==> src/rtl/bsg_dmc_xilinx_ui_to_trace_adapter_if.sv <==
// UI command/write/read bundle plus the trace stream and returned read beats.
// Pure wiring, no latency.
// Backpressure: app_rdy/app_wdf_rdy/trace_ready; read_data_v has none.
interface bsg_dmc_xilinx_ui_to_trace_adapter_if #(
    parameter int data_width_p = 32,
    parameter int addr_width_p = 28,
    parameter int cmd_width_p  = 3
);
    localparam int mask_width_lp  = data_width_p / 8;
    localparam int trace_width_lp = data_width_p + mask_width_lp + 4;

    logic [addr_width_p-1:0]   app_addr_i;
    logic [cmd_width_p-1:0]    app_cmd_i;
    logic                      app_en_i;
    logic                      app_rdy_o;
    logic                      app_wdf_wren_i;
    logic [data_width_p-1:0]   app_wdf_data_i;
    logic [mask_width_lp-1:0]  app_wdf_mask_i;
    logic                      app_wdf_end_i;
    logic                      app_wdf_rdy_o;
    logic                      app_rd_data_valid_o;
    logic [data_width_p-1:0]   app_rd_data_o;
    logic                      app_rd_data_end_o;
    logic [trace_width_lp-1:0] trace_data_o;
    logic                      trace_data_v_o;
    logic                      trace_ready_i;
    logic [data_width_p-1:0]   read_data_i;
    logic                      read_data_v_i;
    logic                      error_o;

    // Adapter side
    modport slave (
        input  app_addr_i, app_cmd_i, app_en_i,
        output app_rdy_o,
        input  app_wdf_wren_i, app_wdf_data_i, app_wdf_mask_i, app_wdf_end_i,
        output app_wdf_rdy_o,
        output app_rd_data_valid_o, app_rd_data_o, app_rd_data_end_o,
        output trace_data_o, trace_data_v_o,
        input  trace_ready_i,
        input  read_data_i, read_data_v_i,
        output error_o
    );

    // UI master / trace consumer side
    modport master (
        output app_addr_i, app_cmd_i, app_en_i,
        input  app_rdy_o,
        output app_wdf_wren_i, app_wdf_data_i, app_wdf_mask_i, app_wdf_end_i,
        input  app_wdf_rdy_o,
        input  app_rd_data_valid_o, app_rd_data_o, app_rd_data_end_o,
        input  trace_data_o, trace_data_v_o,
        output trace_ready_i,
        output read_data_i, read_data_v_i,
        input  error_o
    );
endinterface

==> src/rtl/bsg_dmc_xilinx_ui_to_trace_adapter.sv <==
// Serialises UI commands + write data into DMC trace packets; returns read beats as UI read data.
// Latency: cmd accepted in N -> cmd packet in N+1, first data packet >= N+2; read beats +1 cycle.
// Backpressure: trace_ready_i stalls packets; app_rdy_o/app_wdf_rdy_o drop on busy/read-limit/FIFO full.
// Optional: define BSG_DMC_UI_TO_TRACE_ERR_CHECK_EN to build sticky protocol error checking on error_o.
module bsg_dmc_xilinx_ui_to_trace_adapter #(
    parameter int data_width_p  = 32,
    parameter int addr_width_p  = 28,
    parameter int cmd_width_p   = 3,
    parameter int burst_width_p = 2,
    parameter int wdf_els_p     = 4,
    parameter int max_reads_p   = 4
) (
    input logic core_clk_i,
    input logic core_reset_i,
    bsg_dmc_xilinx_ui_to_trace_adapter_if.slave ui
);
    localparam int mask_width_lp  = data_width_p / 8;
    localparam int trace_width_lp = data_width_p + mask_width_lp + 4;
    localparam int fifo_width_lp  = data_width_p + mask_width_lp;
    localparam int ptr_width_lp   = (wdf_els_p > 1) ? $clog2(wdf_els_p) : 1;
    localparam int cnt_width_lp   = $clog2(wdf_els_p + 1);
    localparam int beat_width_lp  = $clog2(burst_width_p);
    localparam int rd_width_lp    = $clog2(max_reads_p + 1);

    localparam logic [cmd_width_p-1:0] cmd_wr_lp = cmd_width_p'(0);
    localparam logic [cmd_width_p-1:0] cmd_rd_lp = cmd_width_p'(1);
    localparam logic [cmd_width_p-1:0] cmd_wp_lp = cmd_width_p'(3);
    localparam logic [cmd_width_p-1:0] cmd_rp_lp = cmd_width_p'(5);
    localparam logic [beat_width_lp-1:0] last_beat_lp = beat_width_lp'(burst_width_p - 1);

    typedef enum logic [1:0] {e_idle, e_cmd, e_wdata} state_e;

    state_e                    state_q, state_d;
    logic [cmd_width_p-1:0]    cmd_q, cmd_d;
    logic [addr_width_p-1:0]   addr_q, addr_d;
    logic [beat_width_lp-1:0]  beat_cnt_q, beat_cnt_d;
    logic [rd_width_lp-1:0]    outstanding_q, outstanding_d;
    logic [beat_width_lp-1:0]  rd_beat_cnt_q;
    logic                      rd_v_q, rd_end_q;
    logic [data_width_p-1:0]   rd_data_q;

    logic [fifo_width_lp-1:0]  fifo_mem_q [wdf_els_p];
    logic [ptr_width_lp-1:0]   wr_ptr_q, rd_ptr_q;
    logic [cnt_width_lp-1:0]   fifo_cnt_q;
    logic                      fifo_full, fifo_empty, wdf_push, wdf_pop;

    logic                      trace_v_raw, app_rdy_raw, rd_inc, rd_dec;
    logic [trace_width_lp-1:0] trace_pkt;
    logic                      cmd_is_write, cmd_is_read;

    assign fifo_full  = (fifo_cnt_q == cnt_width_lp'(wdf_els_p));
    assign fifo_empty = (fifo_cnt_q == '0);
    // Reset also blocks pushes so a reset cycle never captures write data.
    assign wdf_push   = ui.app_wdf_wren_i & ~fifo_full & ~core_reset_i;
    assign wdf_pop    = (state_q == e_wdata) & ~fifo_empty & ui.trace_ready_i;

    assign cmd_is_write = (cmd_q == cmd_wr_lp) | (cmd_q == cmd_wp_lp);
    assign cmd_is_read  = (cmd_q == cmd_rd_lp) | (cmd_q == cmd_rp_lp);

    // Next state, packet formation and command acceptance
    always_comb begin
        state_d     = state_q;
        cmd_d       = cmd_q;
        addr_d      = addr_q;
        beat_cnt_d  = beat_cnt_q;
        trace_v_raw = 1'b0;
        trace_pkt   = '0;
        app_rdy_raw = 1'b0;
        rd_inc      = 1'b0;
        unique case (state_q)
            e_idle: begin
                app_rdy_raw = (outstanding_q < rd_width_lp'(max_reads_p));
                if (ui.app_en_i && app_rdy_raw) begin
                    cmd_d   = ui.app_cmd_i;
                    addr_d  = ui.app_addr_i;
                    state_d = e_cmd;
                end
            end
            e_cmd: begin
                trace_v_raw = 1'b1;
                trace_pkt[trace_width_lp-1] = 1'b1;
                trace_pkt[cmd_width_p+addr_width_p-1 -: cmd_width_p] = cmd_q;
                trace_pkt[addr_width_p-1:0] = addr_q;
                if (ui.trace_ready_i) begin
                    if (cmd_is_write) begin
                        state_d    = e_wdata;
                        beat_cnt_d = '0;
                    end else begin
                        state_d = e_idle;
                        rd_inc  = cmd_is_read;
                    end
                end
            end
            e_wdata: begin
                trace_v_raw = ~fifo_empty;
                trace_pkt[fifo_width_lp-1:0] = fifo_mem_q[rd_ptr_q];
                if (wdf_pop) begin
                    beat_cnt_d = beat_cnt_q + beat_width_lp'(1);
                    if (beat_cnt_q == last_beat_lp) state_d = e_idle;
                end
            end
            default: state_d = e_idle;
        endcase
    end

    // FSM and latched command registers
    always_ff @(posedge core_clk_i) begin
        if (core_reset_i) begin
            state_q    <= e_idle;
            cmd_q      <= '0;
            addr_q     <= '0;
            beat_cnt_q <= '0;
        end else begin
            state_q    <= state_d;
            cmd_q      <= cmd_d;
            addr_q     <= addr_d;
            beat_cnt_q <= beat_cnt_d;
        end
    end

    // Write-data FIFO storage, no reset needed on the payload
    always_ff @(posedge core_clk_i) begin
        if (wdf_push) fifo_mem_q[wr_ptr_q] <= {ui.app_wdf_data_i, ui.app_wdf_mask_i};
    end

    // Write-data FIFO pointers and occupancy
    always_ff @(posedge core_clk_i) begin
        if (core_reset_i) begin
            wr_ptr_q   <= '0;
            rd_ptr_q   <= '0;
            fifo_cnt_q <= '0;
        end else begin
            if (wdf_push)
                wr_ptr_q <= (wr_ptr_q == ptr_width_lp'(wdf_els_p - 1)) ? '0 : wr_ptr_q + ptr_width_lp'(1);
            if (wdf_pop)
                rd_ptr_q <= (rd_ptr_q == ptr_width_lp'(wdf_els_p - 1)) ? '0 : rd_ptr_q + ptr_width_lp'(1);
            case ({wdf_push, wdf_pop})
                2'b10:   fifo_cnt_q <= fifo_cnt_q + cnt_width_lp'(1);
                2'b01:   fifo_cnt_q <= fifo_cnt_q - cnt_width_lp'(1);
                default: fifo_cnt_q <= fifo_cnt_q;
            endcase
        end
    end

    // Read credit: +1 when a read command leaves, -1 on the last returned beat
    assign rd_dec = ui.read_data_v_i & (rd_beat_cnt_q == last_beat_lp) & (outstanding_q != '0);
    always_comb begin
        outstanding_d = outstanding_q;
        if (rd_inc && !rd_dec)      outstanding_d = outstanding_q + rd_width_lp'(1);
        else if (!rd_inc && rd_dec) outstanding_d = outstanding_q - rd_width_lp'(1);
    end

    // Read return path: one register stage, beat counter marks burst end
    always_ff @(posedge core_clk_i) begin
        if (core_reset_i) begin
            rd_v_q        <= 1'b0;
            rd_end_q      <= 1'b0;
            rd_data_q     <= '0;
            rd_beat_cnt_q <= '0;
            outstanding_q <= '0;
        end else begin
            rd_v_q        <= ui.read_data_v_i;
            rd_end_q      <= ui.read_data_v_i & (rd_beat_cnt_q == last_beat_lp);
            rd_data_q     <= ui.read_data_i;
            outstanding_q <= outstanding_d;
            if (ui.read_data_v_i) rd_beat_cnt_q <= rd_beat_cnt_q + beat_width_lp'(1);
        end
    end

    // Every output is forced low while reset is held.
    assign ui.app_rdy_o           = app_rdy_raw & ~core_reset_i;
    assign ui.app_wdf_rdy_o       = ~fifo_full & ~core_reset_i;
    assign ui.trace_data_v_o      = trace_v_raw & ~core_reset_i;
    assign ui.trace_data_o        = (trace_v_raw & ~core_reset_i) ? trace_pkt : '0;
    assign ui.app_rd_data_valid_o = rd_v_q & ~core_reset_i;
    assign ui.app_rd_data_end_o   = rd_end_q & ~core_reset_i;
    assign ui.app_rd_data_o       = core_reset_i ? '0 : rd_data_q;

`ifdef BSG_DMC_UI_TO_TRACE_ERR_CHECK_EN
    logic                     err_q, err_d;
    logic [beat_width_lp-1:0] wdf_push_cnt_q;
    logic                     cmd_in_legal;

    assign cmd_in_legal = (ui.app_cmd_i == cmd_wr_lp) | (ui.app_cmd_i == cmd_wp_lp)
                        | (ui.app_cmd_i == cmd_rd_lp) | (ui.app_cmd_i == cmd_rp_lp);

    // Sticky error: unsolicited read data, misplaced wdf_end, unknown command
    always_comb begin
        err_d = err_q;
        if (ui.read_data_v_i && (outstanding_q == '0))                   err_d = 1'b1;
        if (wdf_push && ui.app_wdf_end_i && (wdf_push_cnt_q != last_beat_lp)) err_d = 1'b1;
        if (ui.app_en_i && !cmd_in_legal)                                 err_d = 1'b1;
    end

    // Error flag and write-beat position within the burst
    always_ff @(posedge core_clk_i) begin
        if (core_reset_i) begin
            err_q          <= 1'b0;
            wdf_push_cnt_q <= '0;
        end else begin
            err_q <= err_d;
            if (wdf_push) wdf_push_cnt_q <= wdf_push_cnt_q + beat_width_lp'(1);
        end
    end

    assign ui.error_o = err_q & ~core_reset_i;
`else
    logic unused_wdf_end;
    assign unused_wdf_end = ui.app_wdf_end_i;
    assign ui.error_o     = 1'b0;
`endif
endmodule

==> src/flat_wrapper.sv <==
// flat-port wrapper written by rule: the top's interface ports become plain ports
module bsg_dmc_xilinx_ui_to_trace_adapter_flat 
#(
    parameter int data_width_p  = 32,
    parameter int addr_width_p  = 28,
    parameter int cmd_width_p   = 3,
    parameter int burst_width_p = 2,
    parameter int wdf_els_p     = 4,
    parameter int max_reads_p   = 4
)
  (core_clk_i, core_reset_i, ui_app_addr_i, ui_app_cmd_i, ui_app_en_i, ui_app_rdy_o, ui_app_wdf_wren_i, ui_app_wdf_data_i, ui_app_wdf_mask_i, ui_app_wdf_end_i, ui_app_wdf_rdy_o, ui_app_rd_data_valid_o, ui_app_rd_data_o, ui_app_rd_data_end_o, ui_trace_data_o, ui_trace_data_v_o, ui_trace_ready_i, ui_read_data_i, ui_read_data_v_i, ui_error_o);
  bsg_dmc_xilinx_ui_to_trace_adapter_if #(.data_width_p(data_width_p), .addr_width_p(addr_width_p), .cmd_width_p(cmd_width_p)) ui_i ();
  input logic core_clk_i;
  input logic core_reset_i;
  input wire logic [$bits(ui_i.app_addr_i)-1:0] ui_app_addr_i;
  input wire logic [$bits(ui_i.app_cmd_i)-1:0] ui_app_cmd_i;
  input wire logic [$bits(ui_i.app_en_i)-1:0] ui_app_en_i;
  output wire logic [$bits(ui_i.app_rdy_o)-1:0] ui_app_rdy_o;
  input wire logic [$bits(ui_i.app_wdf_wren_i)-1:0] ui_app_wdf_wren_i;
  input wire logic [$bits(ui_i.app_wdf_data_i)-1:0] ui_app_wdf_data_i;
  input wire logic [$bits(ui_i.app_wdf_mask_i)-1:0] ui_app_wdf_mask_i;
  input wire logic [$bits(ui_i.app_wdf_end_i)-1:0] ui_app_wdf_end_i;
  output wire logic [$bits(ui_i.app_wdf_rdy_o)-1:0] ui_app_wdf_rdy_o;
  output wire logic [$bits(ui_i.app_rd_data_valid_o)-1:0] ui_app_rd_data_valid_o;
  output wire logic [$bits(ui_i.app_rd_data_o)-1:0] ui_app_rd_data_o;
  output wire logic [$bits(ui_i.app_rd_data_end_o)-1:0] ui_app_rd_data_end_o;
  output wire logic [$bits(ui_i.trace_data_o)-1:0] ui_trace_data_o;
  output wire logic [$bits(ui_i.trace_data_v_o)-1:0] ui_trace_data_v_o;
  input wire logic [$bits(ui_i.trace_ready_i)-1:0] ui_trace_ready_i;
  input wire logic [$bits(ui_i.read_data_i)-1:0] ui_read_data_i;
  input wire logic [$bits(ui_i.read_data_v_i)-1:0] ui_read_data_v_i;
  output wire logic [$bits(ui_i.error_o)-1:0] ui_error_o;
  assign ui_i.app_addr_i = ui_app_addr_i;
  assign ui_i.app_cmd_i = ui_app_cmd_i;
  assign ui_i.app_en_i = ui_app_en_i;
  assign ui_app_rdy_o = ui_i.app_rdy_o;
  assign ui_i.app_wdf_wren_i = ui_app_wdf_wren_i;
  assign ui_i.app_wdf_data_i = ui_app_wdf_data_i;
  assign ui_i.app_wdf_mask_i = ui_app_wdf_mask_i;
  assign ui_i.app_wdf_end_i = ui_app_wdf_end_i;
  assign ui_app_wdf_rdy_o = ui_i.app_wdf_rdy_o;
  assign ui_app_rd_data_valid_o = ui_i.app_rd_data_valid_o;
  assign ui_app_rd_data_o = ui_i.app_rd_data_o;
  assign ui_app_rd_data_end_o = ui_i.app_rd_data_end_o;
  assign ui_trace_data_o = ui_i.trace_data_o;
  assign ui_trace_data_v_o = ui_i.trace_data_v_o;
  assign ui_i.trace_ready_i = ui_trace_ready_i;
  assign ui_i.read_data_i = ui_read_data_i;
  assign ui_i.read_data_v_i = ui_read_data_v_i;
  assign ui_error_o = ui_i.error_o;
  bsg_dmc_xilinx_ui_to_trace_adapter #(.data_width_p(data_width_p), .addr_width_p(addr_width_p), .cmd_width_p(cmd_width_p), .burst_width_p(burst_width_p), .wdf_els_p(wdf_els_p), .max_reads_p(max_reads_p)) u_core (.core_clk_i(core_clk_i), .core_reset_i(core_reset_i), .ui(ui_i));
endmodule
==> config.mk <==
export PLATFORM = asap7
export DESIGN_NAME = bsg_dmc_xilinx_ui_to_trace_adapter_flat
export DESIGN_NICKNAME = d
export VERILOG_FILES = /design/src/rtl/bsg_dmc_xilinx_ui_to_trace_adapter_if.sv /design/src/rtl/bsg_dmc_xilinx_ui_to_trace_adapter.sv /design/src/flat_wrapper.sv
export SDC_FILE = /design/constraint.sdc
export NUM_CORES = 1
export LEC_CHECK = 0
export BUFFER_PORTS_ARGS = -buffer_cell BUFx3_ASAP7_75t_R
export CORE_ASPECT_RATIO = 1.25
export CORE_MARGIN = 1
export CORE_UTILIZATION = 45
export CORNER = TC
export CTS_BUF_LIST = BUFx2_ASAP7_75t_R
export DETAILED_ROUTE_END_ITERATION = 10
export PLACE_DENSITY = 0.69
export SLEW_MARGIN = 10
export SYNTH_ARGS = -nofsm -noshare
export SYNTH_HDL_FRONTEND = slang
export SYNTH_SLANG_ARGS = --single-unit
export TNS_END_PERCENT = 1
==> constraint.sdc <==
# times in ps, capacitances in fF
create_clock -name core_clk_i -period 380 [get_ports core_clk_i]
set_clock_uncertainty 20 [all_clocks]
set_input_delay 38 -clock core_clk_i [delete_from_list [all_inputs] [get_ports core_clk_i]]
set_output_delay 38 -clock core_clk_i [all_outputs]
set_load 1 [all_outputs]
# Yosys cells after proc, flatten, opt, wreduce, memory -nomap -nowiden
# Memories as Yosys holds them, arrays and structs flattened. A register that Yosys moved wholly into a read port is not among the register bits.
# Index checks and enable logic that the tools add are counted.
dict set report word_totals {
  reg_bits 79
  latchBits 0
  mem_bits_rw 144
  rom_bits 0
  input_bits 106
  output_inout_bits 78
  word_cells 97
  mem_count 1
}
dict set report classes {
  add_sub_neg 8
  n_mul 0
  div_mod_pow 0
  magnitude_cmp 1
  n_eq_ne 15
  shifts 0
  n_mux 29
  n_bitwise 16
  reduce_logical 15
}
# memory depth word_bits rd rd_ports_with_merged_regs write_ports line
set mem_list {}
lappend mem_list {u_core.fifo_mem_q 4 36 1 1 1 bsg_dmc_xilinx_ui_to_trace_adapter.sv:42} ;# logic [fifo_width_lp-1:0] fifo_mem_q [wdf_els_p];
# op count
set ops {}
lappend ops {{$pmux W31 S2} 1}
lappend ops {{$mux W40} 1}
lappend ops {{$mux W32} 1}
lappend ops {{$mux W2} 9}
lappend ops {{$and A1 B1 Y1} 11}
lappend ops {{$mux W1} 10}
lappend ops {{$eq A2 B2 Y1 const B} 4}
lappend ops {{$ne A2 B1 Y1 const B} 4}
lappend ops {{$reduce_and A4 Y1} 2}
lappend ops {{$add A3 B1 Y3 const B} 2}
lappend ops {{$eq A3 B3 Y1 const B} 2}
lappend ops {{$logic_not A3 Y1} 2}
lappend ops {{$mux W3} 2}
lappend ops {{$pmux W2 S3} 1}
lappend ops {{$pmux W3 S2} 1}
lappend ops {{$reduce_bool A2 Y1} 3}
lappend ops {{$sub A3 B1 Y3 const B} 2}
lappend ops {{$mux W5} 1}
lappend ops {{$add A2 B1 Y2 const B} 2}
lappend ops {{$eq A2 B1 Y1 const B} 2}
lappend ops {{$pmux W1 S2} 2}
lappend ops {{$eq A3 B1 Y1 const B} 1}
lappend ops {{$eq A3 B2 Y1 const B} 1}
lappend ops {{$logic_and A1 B1 Y1} 3}
lappend ops {{other kinds (9)} 14}

# Logic depth before layout (Yosys ltp)
dict set report depth {
  word_depth 9
  mapped_depth 10
  ltp_nobuf 9
}

# Worst setup path before layout
# No wires, ideal clock.
dict set report synth_path {
  kind {flip-flop to flip-flop}
  from {reg u_core.state_q[0]}
  to {reg u_core.outstanding_q[2]}
  setup_ps 17.2
  arrival_ps 331.4
  required_ps 342.8
  path_slack_ps 11.4
  path_stages_with_launch 11
  path_buffers 1
  path_cell_list {DFFHQNx1 > INVx1 > AND2x2 > BUFx2 > AND5x1 > FAx1 > INVx1 > AND4x1 > AO32x1 > XNOR2x2 > AND2x2}
}
dict set report synth_between {
  elab_chain_cells 5
  word_cells_on_any_way 7
  classes_between {eq/ne: 1; mux: 2; reduce/logical: 4}
}
# element line
set synth_lines {}
lappend synth_lines {{from (decl)} bsg_dmc_xilinx_ui_to_trace_adapter.sv:33} ;# state_e state_q, state_d;
lappend synth_lines {{from (signal assigned)} bsg_dmc_xilinx_ui_to_trace_adapter.sv:109} ;# state_q <= e_idle;
lappend synth_lines {{from (signal assigned)} bsg_dmc_xilinx_ui_to_trace_adapter.sv:114} ;# state_q <= state_d;
lappend synth_lines {{$eq A2 B1 Y1 (*)} bsg_dmc_xilinx_ui_to_trace_adapter.sv:70} ;# unique case (state_q)
lappend synth_lines {{$mux W1 (*)} bsg_dmc_xilinx_ui_to_trace_adapter.sv:70}
lappend synth_lines {{$logic_not A1 Y1} bsg_dmc_xilinx_ui_to_trace_adapter.sv:150} ;# else if (!rd_inc && rd_dec) outstanding_d = outstanding_q - rd_width_lp'(1);
lappend synth_lines {{$logic_and A1 B1 Y1} bsg_dmc_xilinx_ui_to_trace_adapter.sv:150}
lappend synth_lines {{$reduce_bool A2 Y1 (no line)} -}
lappend synth_lines {{to (signal assigned)} bsg_dmc_xilinx_ui_to_trace_adapter.sv:165} ;# outstanding_q <= outstanding_d;
lappend synth_lines {{to (decl)} bsg_dmc_xilinx_ui_to_trace_adapter.sv:37} ;# logic [rd_width_lp-1:0] outstanding_q, outstanding_d;
# Every way passes the cells marked *; elsewhere a longest branch is shown, timed or not.
# A chain may end at the register's enable or synchronous reset.

==> qor.yml <==
synthesis:
  yosysSeqAreaShare_pct: 43.9
  synth.distinct_cells: 33
  ys_top_cells_by_area: "DFFHQNx1 (44%), NAND2x1 (9.0%), NOR2x1 (6.3%)"
  ys_ff_latch: 225
  synth_commonest_cells: "DFFHQNx1 (225), NAND2x1 (153), NOR2x1 (108)"
  synth_ff_type: "DFFHQNx1"
  synthDominantCellAreaShare_pct: 43.9
  synth_top_area_cell: "DFFHQNx1"
  synthCells: 1107
  ys_warn_count: 1
  postSynth.asyncResetShare_pct: 0
  avgSynthCellArea_um2: 0.135
  synth.most_common_cell: "DFFHQNx1"
  synth_area_um2: 149
sta:
  fin_hold_ws_ps: 11.6
  fmax_ghz: 2.44
  final.min_clock_period_ps: 409
  hold_viol: 0
  slew_headroom_pct: 54.6
  finalSetupViolCount: 35
  worst_pin_slew_ps: 145
  setup_ws_ps: -29.0
  slew_viol_final: 0
  rsz0062_at_grt: "true"
  final.period_utilization_pct: 108
floorplanning:
  row_count: 75
  die_x_um: 18.3
  initial_core_util_pct: 45.4
  dieHeight_um: 22.4
  io_pins: 184
  die_area_um2: 409
  core-area_um2: 329
placement:
  finalWeightedCongestion: 0.557
  place_ws_ps: 36.4
  hpwl_mm: 1.95
  portBuffers: 178
detailed_routing:
  drcViolationCount: 0
  initialDrtViolationCount: 248
  drt-vias-per-instance: 6.42
  dr.pass1.iters: 4
  antenna_left: 0
  wire_per_inst_um: 1.86
  drt-total-wl_mm: 3.61
  via_count: 12433
pwr:
  peakVddDrop_uv: 5060
  pwr-share-comb_pct: 30.0
  switching_share_pct: 28.3
  power.leakage_nw: 197
  p_seq_share_pct: 50.7
  power.density_nw_per_um2: 9990
  clkPwrFrac_pct: 19.3
  internal_power_mw: 1.47
  p_sw_mw: 0.579
global_route:
  grt_pass1_wl_mm: 5.24
  grt_max_degree: 64
  grt_util_all_layers_pct: 9.61
  grt_pass1_vias: 10698
  grt_overflow: 0
cells_and_area:
  drive_gt1_share_pct: 60.6
  final_nets: 1875
  n_antenna_cell: 0
  syn_to_final_growth_pct: 37.2
  n_fill_cell: 1676
clock_network:
  root_buffer: "BUFx2"
  cts.sink_count: 225
  cts_inserted_buffers: 38
  cts_buffer_depth: 3
  tritoncts: "done"
  cts_max_level: 2
  path_clk_slew_ps: 27
  clock_latency_ps: 96
worst_setup_path:
  worst-path-max-fanout: 6
  r2r-end: "u_core.fifo_mem_q[0][8]"
  worstSetupPathType: "flip-flop to primary output"
  rrSetupSlack_ps: 22
  cp-start-kind: "flip-flop"
  crit-reg2reg-launch: "u_core.fifo_cnt_q[0]"
  crit_required_ps: 322
  arrival_ps: 351
  endpoint_kind: "primary output"
  reg2reg_depth: 9
  crit_end: "ui_trace_data_o[10]"
run_status:
  violations: "negative setup slack"
  status: "finished with violations"
job:
  drv_cap: 0
hold_path:
  min-delay-start: "ui_app_wdf_data_i[31]"
  min_path_type: "input pin to flip-flop"
==> kinds of logic (layout without fill, tap and decap cells) <==
kind of cell | after synthesis | after routing | synth area share [%]
other | 1 | 4 | 0.0293
buffers and inverters | 177 | 855 | 9.55
adders and majority gates | 1 | 1 | 0.137
AOI/OAI and AO/OA | 330 | 330 | 23.6
DFF | 225 | 225 | 43.9
and+or+nand+nor | 363 | 363 | 21.7
xor gates and xnor gates | 10 | 10 | 1.07
==> cell type report <==
type / count / area (um^2) / share of cell area (%)
repair buffers: 709 / 57.1 / 27.9
inverters: 86 / 3.81 / 1.86
multi-input cells: 704 / 69.4 / 33.9
clock buffers: 57 / 4.16 / 2.03
well taps: 150 / 4.37 / 2.13
clock inverters: 3 / 0.204 / 0.0996
flip-flops and latches: 225 / 65.7 / 32.1
tie cells: 4 / 0.175 / 0.0854
==> flip-flops by register name (all words and copies together), names as in the netlist, named ones only <==
name and cells:
u_core.fifo_mem_q 144, u_core.rd_data_q 32, u_core.addr_q 28, u_core.cmd_q 3, u_core.fifo_cnt_q 3, u_core.outstanding_q 3
u_core.rd_ptr_q 2, u_core.state_q 2, u_core.wr_ptr_q 2, u_core.beat_cnt_q 1, u_core.rd_beat_cnt_q 1, u_core.rd_end_q 1
u_core.rd_v_q 1
==> placed cells by master (no fill, tap or decap), types with 2 or more instances in the layout <==
| cell type | n |
|---|---|
| AND2x2 | 41 |
| AND2x4 | 3 |
| AND3x1 | 11 |
| AND4x1 | 4 |
| AND5x1 | 2 |
| AO21x1 | 43 |
| AO21x2 | 61 |
| AO32x1 | 31 |
| BUFx12f | 7 |
| BUFx2 | 547 |
| BUFx3 | 194 |
| BUFx4f | 3 |
| BUFx6f | 13 |
| DFFHQNx1 | 220 |
| DFFHQNx2 | 4 |
| INVx1 | 83 |
| INVx2 | 4 |
| INVx3 | 2 |
| NAND2x1 | 153 |
| NAND3x1 | 3 |
| NOR2x1 | 108 |
| OA211x2 | 77 |
| OA21x2 | 82 |
| OAI21x1 | 34 |
| OR2x2 | 30 |
| OR3x1 | 4 |
| TIELOx1 | 4 |
| XNOR2x2 | 8 |
| XOR2x2 | 2 |
==> worst min path at each step <==
stage | endpoint | depth (start not counted)
2_1_floorplan | u_core.rd_end_q | 1
3_3_place_gp | u_core.fifo_mem_q[0][16] | 1
3_5_place_dp | u_core.fifo_mem_q[0][16] | 1
4_1_cts | u_core.addr_q[15] | 2
5_1_grt | u_core.fifo_mem_q[3][32] | 6
6_report | u_core.fifo_mem_q[2][35] | 6
==> layer usage <==
| metal | up-vias | global-route usage, % | wire length [um] |
|---|---|---|---|
| M1 | 4987 | - | - |
| M5 | 0 | 2.69 | 113 |
| M3 | 774 | 18.8 | 1730 |
| M4 | 126 | 2.50 | 386 |
| M2 | 6546 | 22.9 | 1380 |
| M7 | - | 0 | 0 |
| M6 | 0 | 0 | 0 |
==> power groups by stage <==
| stage | registers [mW] | clock network [mW] | logic, mW |
|---|---|---|---|
| after CTS | 1.04 | 0.401 | 0.561 |
| after global routing | 1.05 | 0.428 | 0.644 |
| after detailed placement | 1.07 | 0 | 0.478 |
| after floorplan | 1.06 | 0 | 0.418 |
| final | 1.04 | 0.396 | 0.614 |
| after global placement | 1.07 | 0 | 0.474 |
==> what timing repair did <==
item                                   4_1_cts  5_1_grt
resized for setup                           32        7
setup buffers                                9        1
endpoints found under the hold margin      225       84
pin swaps                                    7       18
setup endpoints to repair                   37       37
cloned                                       3        2
hold buffers                               291      199
==> stage by stage <==
| step | area [um^2] | util, % | power (mW) | TNS (ps) | std cells |
|---|---|---|---|---|---|
| after global routing | 205 | 62.3 | 2.12 | -1527 | 1938 |
| final | 205 | 62.3 | 2.05 | -806 | 1938 |
| after detailed placement | 162 | 49.2 | 1.55 | 0 | 1373 |
| after floorplan | 149 | - | 1.48 | 0 | 1110 |
| after global placement | 162 | 49.2 | 1.54 | 0 | 1373 |
| after CTS | 190 | 57.7 | 2.00 | -1038 | 1736 |
==> worst max-delay path, stage by stage, from the launching register on <==
cell and delay (ps):
DFFHQNx3 76, BUFx6f 30, BUFx4f 25, NAND2x1 9, OA211x2 35, AO21x1 26, AO32x1 32, BUFx3 19
(Power assumes the default switching activity.)
